## config.mk

```make
export PLATFORM = asap7
export DESIGN_NAME = hazard_fwd_unit
export DESIGN_NICKNAME = d
export VERILOG_FILES = /design/src/rtl/hazard_fwd_unit.sv
export SDC_FILE = /design/constraint.sdc
export NUM_CORES = 1
export LEC_CHECK = 0
export BUFFER_PORTS_ARGS = -buffer_cell BUFx3_ASAP7_75t_R
export CORE_MARGIN = 0.75
export CORE_UTILIZATION = 54
export CORNER = BC
export DETAILED_ROUTE_END_ITERATION = 10
export HOLD_SLACK_MARGIN = 10.0
export PLACE_DENSITY_LB_ADDON = 0.3
export SLEW_MARGIN = 20
export SYNTH_ARGS = -nofsm -noshare
export SYNTH_HDL_FRONTEND = slang
export SYNTH_SLANG_ARGS = --single-unit
export TNS_END_PERCENT = 30
```

## constraint.sdc

```tcl
# times in ps, capacitances in fF
create_clock -name clk -period 290 [get_ports clk]
set_clock_uncertainty 15 [all_clocks]
set_input_delay 29 -clock clk [delete_from_list [all_inputs] [get_ports clk]]
set_output_delay 29 -clock clk [all_outputs]
set_load 1 [all_outputs]
```

## src/rtl/hazard_fwd_unit.sv

```systemverilog
// hazard_fwd_unit: forwarding, load-use/MDU stall and branch-flush control for a 5-stage pipeline,
// with an MDU occupancy tracker and saturating stall/flush counters.
module hazard_fwd_unit #(
  parameter int AW = 5,
  parameter int NREAD = 2,
  parameter int MDU_LAT = 8,
  parameter int CNT_W = 16
) (
  input  logic                  clk,
  input  logic                  nrst,
  input  logic [NREAD*AW-1:0]   id_src_addr,
  input  logic [NREAD-1:0]      id_src_used,
  input  logic [NREAD*AW-1:0]   ex_src_addr,
  input  logic                  ex_wr_en,
  input  logic [AW-1:0]         ex_wr_addr,
  input  logic                  ex_is_load,
  input  logic                  mem_wr_en,
  input  logic [AW-1:0]         mem_wr_addr,
  input  logic                  wb_wr_en,
  input  logic [AW-1:0]         wb_wr_addr,
  input  logic                  id_branch_taken,
  input  logic                  id_mdu_start,
  input  logic                  id_uses_hilo,
  input  logic                  clr_cnt,
  output logic [NREAD*2-1:0]    fwd_sel,
  output logic [NREAD-1:0]      id_fwd_ex,
  output logic                  stall_if_id,
  output logic                  bubble_id_ex,
  output logic                  flush_if_id,
  output logic                  mdu_busy,
  output logic                  mdu_done,
  output logic [CNT_W-1:0]      stall_cnt,
  output logic [CNT_W-1:0]      flush_cnt
);
  localparam int MW = $clog2(MDU_LAT + 1);
  logic [MW-1:0] mdu_cnt;
  logic [NREAD-1:0] lu;
  logic load_use, mdu_hz;
  genvar k;
  for (k = 0; k < NREAD; k++) begin : g_src
    logic [AW-1:0] ex_src, id_src;
    logic mem_hit, wb_hit, id_hit;
    assign ex_src = ex_src_addr[k*AW +: AW];
    assign id_src = id_src_addr[k*AW +: AW];
    assign mem_hit = mem_wr_en && mem_wr_addr != '0 && mem_wr_addr == ex_src;
    assign wb_hit = wb_wr_en && wb_wr_addr != '0 && wb_wr_addr == ex_src;
    assign fwd_sel[k*2 +: 2] = mem_hit ? 2'b10 : wb_hit ? 2'b01 : 2'b00;
    assign id_hit = ex_wr_en && ex_wr_addr != '0 && ex_wr_addr == id_src && id_src_used[k];
    assign id_fwd_ex[k] = id_hit && !ex_is_load;
    assign lu[k] = id_hit && ex_is_load;
  end
  assign load_use = |lu;
  assign mdu_busy = mdu_cnt != '0;
  assign mdu_hz = mdu_busy && (id_uses_hilo || id_mdu_start);
  assign stall_if_id = load_use || mdu_hz;
  assign bubble_id_ex = stall_if_id;
  // a stalled branch is not flushed now; it resolves again next cycle
  assign flush_if_id = id_branch_taken && !stall_if_id;
  always_ff @(posedge clk or negedge nrst) begin
    if (!nrst) begin
      mdu_cnt <= '0;
      mdu_done <= 1'b0;
    end else begin
      mdu_done <= mdu_cnt == MW'(1);
      mdu_cnt <= (id_mdu_start && !stall_if_id) ? MW'(MDU_LAT) : mdu_busy ? mdu_cnt - MW'(1) : mdu_cnt;
    end
  end
  always_ff @(posedge clk or negedge nrst) begin
    if (!nrst) begin
      stall_cnt <= '0;
      flush_cnt <= '0;
    end else if (clr_cnt) begin
      stall_cnt <= '0;
      flush_cnt <= '0;
    end else begin
      if (stall_if_id && !(&stall_cnt)) stall_cnt <= stall_cnt + CNT_W'(1);
      if (flush_if_id && !(&flush_cnt)) flush_cnt <= flush_cnt + CNT_W'(1);
    end
  end
endmodule

```

==> metrics.md, run 1 <==
| Metric | Value |
|---|---|
| Synth top area share | roughly a third |
| Root buf cell | BUFx2 |
| Fin Setup TNS | 0 ps |
| Unique masters post-synth | 37 |
| Vias | 3126 |
| First-pass DRT Iterations | 3 |
| Post-Syn Area | 40.42 sq um |
| Worst hold endpoint | flush_cnt[10] |
| Area Growth Syn to Fin | 29.54% |
| Fill cells | ~430 |
| Vias/cell | 6.277 |
| MaxCap Viol Count | 0 |
| FF-to-FF Start | stall_cnt[2] |
| Crit-path slowest cell | DFFASRHQNx1 |
| Initial DRC Count | 34 |
| Syn_area_per_cell | 0.1338 sq um |
| Post-CTS Resized | 0 |
| Wirelength per Cell | approximately 1.6 microns |
| Fin crit period | 265.8 ps |
| Cell repeated most along the worst path | OR3x1 |
| Full die area | between 100 and 150 sq um |
| Total CTS buffers | 5 |
| Ys Warns | 1 |
| Worst-Skew Late Latency | 39 ps |
| Critical path launch point type | flop |
| Req. time, crit path | 303 ps |
| Final setup violation count | 0 |
| Worst-Margin Slew | between 100 and 150 ps |
| Starting Density | 55.89% |
| PD cells | 8937 nW/um^2 |
| Hold depth | 5 |
| Width of the die | between 10 and 15 microns |
| HP Start | id_branch_taken |
| GRT Max-Usage Layer | M2 |
| Slowest stage delay, CP | 53 ps |
| H-tree depth | 2 |
| Wirelength, routed | about 810 microns |
| Largest net degree at the start of global routing | 38 |
| Hold WS | 16.73 ps |
| Clk slew on worst S/H paths | roughly 25 ps |
| First-pass GRT wire length | 1325 microns |
| Pwr Total | between 400 and 500 uW |
| R2R cell count | 6 |
| Reg2reg end | stall_cnt[9] |
| Peak VDD IR | 3.480 mV |
| TritonCTS clock tree | done |
| Largest cells by area after synthesis | DFFASRHQNx1 (35%), XNOR2x2 (11%), INVx1 (6.1%) |
| Port bufs | 89 |
| HP Class | in2reg |
| Fmax | 3762 MHz |
| Remaining antenna violation count | 0 |
| DRC | 0 |
| Clock Sinks | 37 |
| GRT Resource Usage Total | 9.975% |
| FF-to-FF setup slack | approximately 24 ps |
| Kind of critical path | reg2reg |
| Global route total overflow | 0 |
| Leak Pwr | 30.23 nW |
| Detailed Place HPWL | 649.1 microns |
| Crit Path Max Fanout | 11 |
| Row count | 31 |
| CP Capture Type | flop |
| M4 Use GR | 4.138% |
| Number of global-route vias before repair | 3128 |
| Slew margin rel. | 60.28% |
| Seq/Total Area, Yosys | approximately a third |
| Status | complete, no violations |
| Core box area | 72.32 sq um |
| I/O Pins | 90 |
| Maximum root-to-sink buffer count | 2 |
| Share of post-route cells with drive strength above 1 | 43.58% |
| Crit path DAT | 279 ps |
| GPL Wtd Cong | about 0.57 |
| Mapped Cells | 302 |
| Die Height | between 10 and 15 microns |
| Crit share post-route | 91.65% |
| Synth area leader | DFFASRHQNx1 |
| RSZ-0062 raised after global routing | false |
| GRT M2 Usage | 20.82% |
| Crit-path cells | OR3x1 -> OR3x1 -> OR3x1 -> OA211x2 -> XNOR2x2 -> AND2x2 |
| Slew Limit Fails | 0 |
| M3 Resource Use GR | 20.61% |
| Seq cells post-synth | 37 |
| Final net count | 482 |
| Hold Vio Cnt, Final | 0 |
| Final antenna diode count | 0 |
final cells by class:
type | count | area [sq um] | area share, %
Timing Repair Buffer | 101 | 8.704 | 16.62
Sequential cell | 37 | 14.03 | 26.79
Inverter | 56 | 2.449 | 4.678
Clock buffer | 7 | 0.6124 | 1.170
Multi-Input combinational cell | 197 | 23.07 | 44.05
Clock inverter | 1 | 0.07290 | 0.1392
Tap cell | 62 | 1.808 | 3.453
Tie cell | 37 | 1.618 | 3.091
state kept, by name, summed over array words and instances, names as in the netlist:
signal / cells
mdu_done: 1
mdu_cnt: 4
stall_cnt: 16
flush_cnt: 16
what timing repair did:
| action | CTS | global route |
|---|---|---|
| hold buffers | 9 | 0 |
| setup buffers | 0 | 0 |
| hold endpoints to repair | 48 | 0 |
worst max-delay path by stage:
stage                     cells after the start  slack (ps)         start           end
after floorplan                               7          36  flush_cnt[1]  flush_cnt[4]
after global placement                        6          33  stall_cnt[2]  stall_cnt[9]
after detailed placement                      6          28  stall_cnt[2]  stall_cnt[9]
after CTS                                     6          26  stall_cnt[2]  stall_cnt[9]
after global routing                          6          19  stall_cnt[2]  stall_cnt[9]
final                                         6          24  stall_cnt[2]  stall_cnt[9]
power breakdown:
group / total (mW) / internal [mW] / switching [mW] / leakage (nW)
logic: 0.196 / 0.103 / 0.0938 / 26.0
clock network: 0.109 / 0.0450 / 0.0639 / 0.462
registers: 0.163 / 0.143 / 0.0196 / 3.77
per-stage QoR:
stage                     area (sq um)  util, %  cells  setup slack, ps
final                            52.36    72.40    498            24.21
after global routing             52.36    72.40    498            18.83
after CTS                        52.36    72.40    498            26.11
after detailed placement         51.02    70.54    481            28.13
after global placement           51.02    70.54    481            32.67
after floorplan                  41.99        -    338            36.40
critical path: cells and delay by family (launching register included):
| family | cells | cell delay [ps] |
|---|---|---|
| AND/OR/NAND/NOR | 4 | 120 |
| flip-flops | 1 | 53 |
| AO/OA/AOI/OAI | 1 | 42 |
| XOR/XNOR | 1 | 22 |
placed cells by master, fill, tap and decap left out, drive strengths merged:
cell type	synthesis	layout
AND2	16	16
AND3	21	21
AND4	7	7
AND5	4	4
AO21	10	10
AO211	1	1
AO22	1	1
AO221	1	1
AO222	1	1
AOI21	7	7
AOI211	2	2
AOI22	1	1
BUF	11	108
DFFASRHQN	37	37
INV	56	57
NAND2	13	13
NAND3	4	4
NOR2	14	14
NOR3	4	4
OA21	8	8
OA211	12	12
OA222	1	1
OAI21	3	3
OR2	6	6
OR3	8	8
OR4	11	11
OR5	3	3
TIEHI	1	37
XNOR2	37	37
XOR2	1	1
cells in the mapped netlist:
cell	count
AND2x2	15
AND2x4	1
AND3x1	16
AND3x2	5
AND4x1	7
AND5x1	4
AO211x2	1
AO21x1	10
AO221x1	1
AO222x2	1
AO22x1	1
AOI211x1	2
AOI21x1	7
AOI22x1	1
BUFx2	9
BUFx3	2
DFFASRHQNx1	37
INVx1	56
NAND2x1	12
NAND2x2	1
NAND3x1	3
NAND3x2	1
NOR2x1	14
NOR3x1	3
NOR3x2	1
OA211x2	12
OA21x2	8
OA222x2	1
OAI21x1	3
OR2x2	6
OR3x1	8
OR4x1	11
OR5x1	3
TIEHIx1	1
XNOR2x1	10
XNOR2x2	27
XOR2x2	1
layer usage:
layer	share of wire, %	routed length [microns]	up-vias
M7	0	0	-
M6	0	0	0
M5	3.7	30	0
M4	13	103	40
M3	49	391	213
M2	35	279	1658
M1	-	-	1215
cell families after synthesis:
| kind of cell | synth area share, % |
|---|---|
| buffers and inverters | 8.117 |
| DFF | 34.70 |
| AOI/OAI and AO/OA | 13.89 |
| xor gates and xnor gates | 15.44 |
| other | 0.1082 |
| and+or+nand+nor | 27.74 |
Power figures use the tool's default switching activity.
==> run 2: changes to the inputs <==
Settings changed: ABC_AREA set to 0, PLACE_DENSITY_LB_ADDON 0.3 to 0.25.
==> run 2 against run 1 <==
  * Sequential share of layout area up 0.075 points
  * Largest power group unchanged
  * Clock power decreased by 6%
  * Register-to-register slack hardly changed
  * Via count down 1.3%
  * First-iteration DRC count increased by 44%
  * Fmax rose by 0.44%
  * Final cell count fell by 0.40%
  * Final area decreased by 0.28%
  * Worst hold slack worse by 4.9 ps
  * Sequential power hardly changed
  * Critical endpoint unchanged
  * Setup slack improved by 1.2 ps
  * Largest cell class unchanged
  * Total power is 1.4% lower
==> metrics.md, run 2 (synthesis results as in run 1) <==
| Metric | Value |
|---|---|
| GRT Resource Usage Total | 10.05% (was 9.975%) |
| Maximum root-to-sink buffer count | 2 (unchanged) |
| Seq pwr share | 35.2% (was 34.8%) |
| Final instance area | 52.21 sq um (was 52.36 sq um) |
| Width of the die | 10.15 microns (unchanged) |
| Worst hold endpoint | mdu_cnt[3] (was flush_cnt[10]) |
| Port bufs | 89 (unchanged) |
| Share of post-route cells with drive strength above 1 | 43.32% (was 43.58%) |
| Root buf cell | BUFx2 (unchanged) |
| I/O Pins | 90 (unchanged) |
| Detailed Place HPWL | 659.3 microns (was 649.1 microns) |
| Slew Limit Fails | 0 (unchanged) |
| DP Worst Slack | 29.01 ps (was 28.13 ps) |
| Fmax | 3779 MHz (was 3762 MHz) |
| Registers with the most flip-flops | flush_cnt: 16 flops, stall_cnt: 16 flops, mdu_cnt: 4 flops (unchanged) |
| Hold depth | 5 (unchanged) |
| Most frequent cells in the layout | BUFx3 (92), INVx1 (56), DFFASRHQNx1 (37), TIEHIx1 (37), XNOR2x2 (27) (unchanged) |
| Clk slew on worst S/H paths | 23 ps (was 25 ps) |
| Kind of critical path | reg2reg (unchanged) |
| Leading cell type in the layout, fill and taps excluded | BUFx3 (unchanged) |
| Crit share post-route | 91.25% (was 91.65%) |
| FF-to-FF Start | stall_cnt[2] (unchanged) |
| Reg2reg end | stall_cnt[9] (unchanged) |
| Full die area | 103.0 sq um (unchanged) |
| Worst-Margin Slew | 122.7 ps (was 127.1 ps) |
| Fin Setup TNS | 0 ps (unchanged) |
| Req. time, crit path | 303 ps (about the same) |
| Remaining antenna violation count | 0 (unchanged) |
| Clock network power share | 22.3% (was 23.3%) |
| Wirelength per Cell | 1.631 microns (was 1.616 microns) |
| Clock Sinks | 37 (unchanged) |
| Critical path launch point type | flop (unchanged) |
| Slew margin rel. | 61.67% (was 60.28%) |
| Crit path DAT | 277 ps (was 279 ps) |
| HP Start | id_mdu_start (was id_branch_taken) |
| Post-CTS Setup Inserts | 0 (unchanged) |
| Hold WS | 11.79 ps (was 16.73 ps) |
| Status | complete, no violations (unchanged) |
| Leak Pwr | 30.14 nW (was 30.23 nW) |
| Vias/cell | 6.222 (was 6.277) |
| Starting Density | 55.89% (unchanged) |
| FF-to-FF setup slack | 25 ps (was 24 ps) |
| Largest net degree at the start of global routing | 38 (unchanged) |
| Area Growth Syn to Fin | 29.18% (was 29.54%) |
| Switching share of power | 37.45% (was 37.91%) |
| R2R cell count | 6 (unchanged) |
| Fin crit period | 264.6 ps (was 265.8 ps) |
| PD cells | 8833 nW/um^2 (was 8937 nW/um^2) |
| CP Capture Type | flop (unchanged) |
| Final net count | 481 (was 482) |
| RSZ-0062 raised after global routing | false (unchanged) |
| TritonCTS clock tree | done (unchanged) |
| Post-DP Area | 51.02 sq um (unchanged) |
| Gate power share | 42.6% (was 42.0%) |
| Peak VDD IR | 2.849 mV (was 3.480 mV) |
| Die Height | 10.15 microns (unchanged) |
| Wirelength, routed | 809 microns (was 805 microns) |
| Core box area | 72.32 sq um (unchanged) |
| Final antenna diode count | 0 (unchanged) |
| Vias | 3086 (was 3126) |
| Worst-Skew Late Latency | 38 ps (was 39 ps) |
| MaxCap Viol Count | 0 (unchanged) |
| GPL Wtd Cong | 0.5882 (was 0.5699) |
| Placed insts | 481 (unchanged) |
| First-pass DRT Iterations | 4 (was 3) |
| Row count | 31 (unchanged) |
| Number of global-route vias before repair | 3042 (was 3128) |
| DRC | 0 (unchanged) |
| Hold Vio Cnt, Final | 0 (unchanged) |
| Fill cells | 418 (was 428) |
| Internal power | 288.4 uW (was 290.5 uW) |
| HP Class | in2reg (unchanged) |
| Total CTS buffers | 5 (unchanged) |
| Post-Layout Cell Count | 496 (was 498) |
| Initial DRC Count | 49 (was 34) |
| Global route total overflow | 0 (unchanged) |
| First-pass GRT wire length | 1313 microns (was 1325 microns) |
| Final setup violation count | 0 (unchanged) |
| Net switching power | 172.7 uW (was 177.4 uW) |
| Crit Path Max Fanout | 11 (unchanged) |
| H-tree depth | 2 (unchanged) |
| Post-route setup slack | 25.39 ps (was 24.21 ps) |
run 2: power groups by stage:
stage	logic (mW)	registers [mW]	clock network (mW)
after floorplan	0.132	0.166	0
after global placement	0.192	0.166	0
after detailed placement	0.194	0.167	0
after CTS	0.197	0.162	0.104
after global routing	0.206	0.164	0.110
final	0.196	0.162	0.103
run 2: per-stage QoR:
stage          total power, mW  util, %
2_1_floorplan           0.2984        -
3_3_place_gp            0.3576    70.54
3_5_place_dp            0.3609    70.54
4_1_cts                 0.4634    72.20
5_1_grt                 0.4793    72.20
6_report                0.4612    72.20
run 2: layout make-up:
class	instances	area, sq um	area share (%)
repair buffers	100	8.631	16.53
well taps	62	1.808	3.463
flip-flops and latches	37	14.03	26.86
tie cells	37	1.618	3.100
inverters	56	2.449	4.691
multi-input cells	197	23.07	44.18
clock buffers	7	0.6124	1.173
run 2: worst max-delay path by stage:
stage	startpoint	endpoint	slack, ps	cells after the start
after floorplan	flush_cnt[1]	flush_cnt[4]	36	7
after global placement	stall_cnt[2]	stall_cnt[9]	33	6
after detailed placement	stall_cnt[2]	stall_cnt[9]	29	6
after CTS	stall_cnt[2]	stall_cnt[9]	27	6
after global routing	stall_cnt[2]	stall_cnt[9]	18	6
final	stall_cnt[2]	stall_cnt[9]	25	6
run 2: layer usage:
layer | vias up | wire [microns] | GRT usage (%)
M1 | 1212 | - | -
M2 | 1599 | 269 | 20.54
M3 | 231 | 392 | 20.61
M4 | 44 | 106 | 4.341
M5 | 0 | 39 | 3.683
M6 | 0 | 0 | 0
M7 | - | 0 | 0
run 2: repair_timing:
action / CTS / global route
endpoints found under the hold margin: 48 / 0
hold buffers: 8 / 0
gates resized for setup: 0 / 0
run 2: worst max-delay path, stage by stage (launching register included):
cell	delay [ps]
DFFASRHQNx1	53
OR3x1	34
OR3x1	32
OR3x1	39
OA211x2	42
XNOR2x2	22
AND2x2	14
==> run 3: changes to the inputs <==
--- a/config.mk
+++ b/config.mk
@@ -8,4 +8,5 @@
 export ABC_AREA = 0
 export BUFFER_PORTS_ARGS = -buffer_cell BUFx3_ASAP7_75t_R
+export CAP_MARGIN = 5
 export CORE_MARGIN = 0.75
 export CORE_UTILIZATION = 54
==> constraint.sdc (replaced) <==
# times in ps, capacitances in fF
create_clock -name clk -period 290 [get_ports clk]
set_clock_uncertainty 15 [all_clocks]
set_input_delay 58 -clock clk [delete_from_list [all_inputs] [get_ports clk]]
set_output_delay 58 -clock clk [all_outputs]
set_load 1 [all_outputs]
==> run 3 against run 2 <==
  * Worst hold slack better by 4.9 ps
  * Via count down 0.42%
  * Non-clock buffer count down 2
  * Setup slack worse by 6.1 ps
  * Critical endpoint unchanged
==> metrics.md, run 3 (synthesis results as in run 1) <==
| Metric | Value |
|---|---|
| Core box area | 72.32 sq um (unchanged) |
| Vias/cell | 6.208 (was 6.222) |
| Clk slew on worst S/H paths | 27 ps (was 23 ps) |
| Fmax | 3694 MHz (was 3779 MHz) |
| Wirelength, routed | 797 microns (was 809 microns) |
| H-tree depth | 2 (unchanged) |
| Reg2reg end | stall_cnt[9] (unchanged) |
| Area Growth Syn to Fin | 29.73% (was 29.18%) |
| Remaining antenna violation count | 0 (unchanged) |
| Wirelength per Cell | 1.610 microns (was 1.631 microns) |
| Die Height | 10.15 microns (unchanged) |
| Multi-input logic area | 23.07 sq um (unchanged) |
| CP Launch Point | stall_cnt[2] (unchanged) |
| Slew margin rel. | 65.29% (was 61.67%) |
| MaxCap Viol Count | 0 (unchanged) |
| Detailed Place HPWL | 654.1 microns (was 659.3 microns) |
| Final net count | 479 (was 481) |
| Clock network power share | 27.8% (was 22.3%) |
| First-pass DRT Iterations | 4 (unchanged) |
| Clock Sinks | 37 (unchanged) |
| Status | complete, no violations (unchanged) |
| DP Worst Slack | 17.25 ps (was 29.01 ps) |
| PD cells | 9501 nW/um^2 (was 8833 nW/um^2) |
| First-pass GRT wire length | 1278 microns (was 1313 microns) |
| GRT Resource Usage Total | 9.802% (was 10.05%) |
| Width of the die | 10.15 microns (unchanged) |
| Full die area | 103.0 sq um (unchanged) |
| I/O Pins | 90 (unchanged) |
| Crit path DAT | 281 ps (was 277 ps) |
| Peak VDD IR | 3.337 mV (was 2.849 mV) |
| DRC | 0 (unchanged) |
| Area occupied by registers | 14.03 sq um (unchanged) |
| Leak Pwr | 30.82 nW (was 30.14 nW) |
| Switching share of power | 35.69% (was 37.45%) |
| Share of post-route cells with drive strength above 1 | 43.19% (was 43.32%) |
| Maximum root-to-sink buffer count | 2 (unchanged) |
| Fin Setup TNS | 0 ps (unchanged) |
| Global route total overflow | 0 (unchanged) |
| Leading cell type in the layout, fill and taps excluded | BUFx3 (unchanged) |
| Post-route setup slack | 19.28 ps (was 25.39 ps) |
| Critical path launch point type | flop (unchanged) |
| RSZ-0062 raised after global routing | false (unchanged) |
| Fill cells | 384 (was 418) |
| Total CTS buffers | 5 (unchanged) |
| Registers with the most flip-flops | flush_cnt: 16 flops, stall_cnt: 16 flops, mdu_cnt: 4 flops (unchanged) |
| Final setup violation count | 0 (unchanged) |
| Worst-Margin Slew | 111.1 ps (was 122.7 ps) |
| Slew Limit Fails | 0 (unchanged) |
| FF-to-FF Start | stall_cnt[2] (unchanged) |
| R2R cell count | 6 (unchanged) |
| Worst-Skew Late Latency | 40 ps (was 38 ps) |
| FF-to-FF setup slack | 19 ps (was 25 ps) |
| Final antenna diode count | 0 (unchanged) |
| Starting Density | 55.89% (unchanged) |
| GPL Wtd Cong | 0.5565 (was 0.5882) |
| Number of global-route vias before repair | 3039 (was 3042) |
| Row count | 31 (unchanged) |
| Hold Vio Cnt, Final | 0 (unchanged) |
| Net switching power | 177.8 uW (was 172.7 uW) |
| Crit share post-route | 93.35% (was 91.25%) |
| Crit Path Max Fanout | 11 (unchanged) |
| Seq pwr share | 32.6% (was 35.2%) |
| Port bufs | 89 (unchanged) |
| Fin crit period | 270.7 ps (was 264.6 ps) |
| Vias | 3073 (was 3086) |
| Kind of critical path | reg2reg (unchanged) |
| CP endpoint | stall_cnt[9] (unchanged) |
| Internal power | 320.3 uW (was 288.4 uW) |
| CP Capture Type | flop (unchanged) |
| Gate power share | 39.7% (was 42.6%) |
| Most frequent cells in the layout | BUFx3 (97), INVx1 (56), DFFASRHQNx1 (37), TIEHIx1 (37), XNOR2x2 (27) (was BUFx3 (92), INVx1 (56), DFFASRHQNx1 (37), TIEHIx1 (37), XNOR2x2 (27)) |
| TritonCTS clock tree | done (unchanged) |
| Root buf cell | BUFx2 (unchanged) |
| Largest net degree at the start of global routing | 38 (unchanged) |
| HP Class | in2reg (unchanged) |
| Post-CTS Setup Inserts | 0 (unchanged) |
| Req. time, crit path | 300 ps (was 303 ps) |
| Initial DRC Count | 59 (was 49) |
==> run 3: cell types whose count changed in the layout (fill, tap and decap cells not counted), sizes merged <==
| cell | before | now |
|---|---|---|
| BUF | 107 | 106 |
==> run 3: power groups by stage <==
| stage | sequential [mW] | combinational, mW | clock, mW |
|---|---|---|---|
| floorplan | 0.166 | 0.132 | 0 |
| global placement | 0.166 | 0.195 | 0 |
| detailed placement | 0.166 | 0.198 | 0 |
| CTS | 0.162 | 0.198 | 0.140 |
| global route | 0.164 | 0.207 | 0.145 |
| finish | 0.162 | 0.198 | 0.138 |
==> run 3: how the worst min path moves through the flow <==
stage / to / from / slack (ps) / depth (start not counted)
floorplan: flush_cnt[10] / flush_cnt[10] / 25 / 1
global placement: flush_cnt[10] / flush_cnt[10] / 26 / 1
detailed placement: flush_cnt[12] / flush_cnt[12] / 27 / 1
CTS: stall_cnt[6] / nrst / 11 / 1
global route: stall_cnt[11] / clr_cnt / 15 / 2
finish: stall_cnt[12] / clr_cnt / 17 / 2
==> run 3: area by class of cell <==
| type | count | area share, % |
|---|---|---|
| multi-input cells | 197 | 43.99 |
| flip-flops and latches | 37 | 26.75 |
| repair buffers | 98 | 16.32 |
| inverters | 56 | 4.672 |
| well taps | 62 | 3.448 |
| tie cells | 37 | 3.087 |
| clock buffers | 8 | 1.724 |
==> run 3: what timing repair did <==
action | in CTS | in global routing
hold buffers | 0 | 1
gates resized for setup | 0 | 0
hold endpoints to repair | 0 | 4
==> run 3: metrics by stage <==
step	hold WS [ps]	instances	instance area, sq um	power, mW	utilization [%]
after floorplan	24.95	338	41.99	0.2984	-
after global placement	26.21	486	51.45	0.3607	71.15
after detailed placement	27.12	486	51.45	0.3643	71.15
after CTS	10.60	494	52.36	0.5003	72.40
after global routing	15.15	495	52.43	0.5154	72.50
final	16.66	495	52.43	0.4981	72.50
==> run 3: worst max-delay path, stage by stage (launching register included) <==
cell	delay, ps
DFFASRHQNx1	54
OR3x1	34
OR3x1	33
OR3x1	40
OA211x2	42
XNOR2x2	22
AND2x2	14
==> run 3: metal layers <==
metal | GRT usage, % | vias to the layer above | wire length [microns]
M1 | - | 1213 | -
M2 | 20.28 | 1613 | 265
M3 | 20.02 | 204 | 397
M4 | 4.219 | 43 | 98
M5 | 3.429 | 0 | 35
M6 | 0 | 0 | 0
M7 | 0 | - | 0
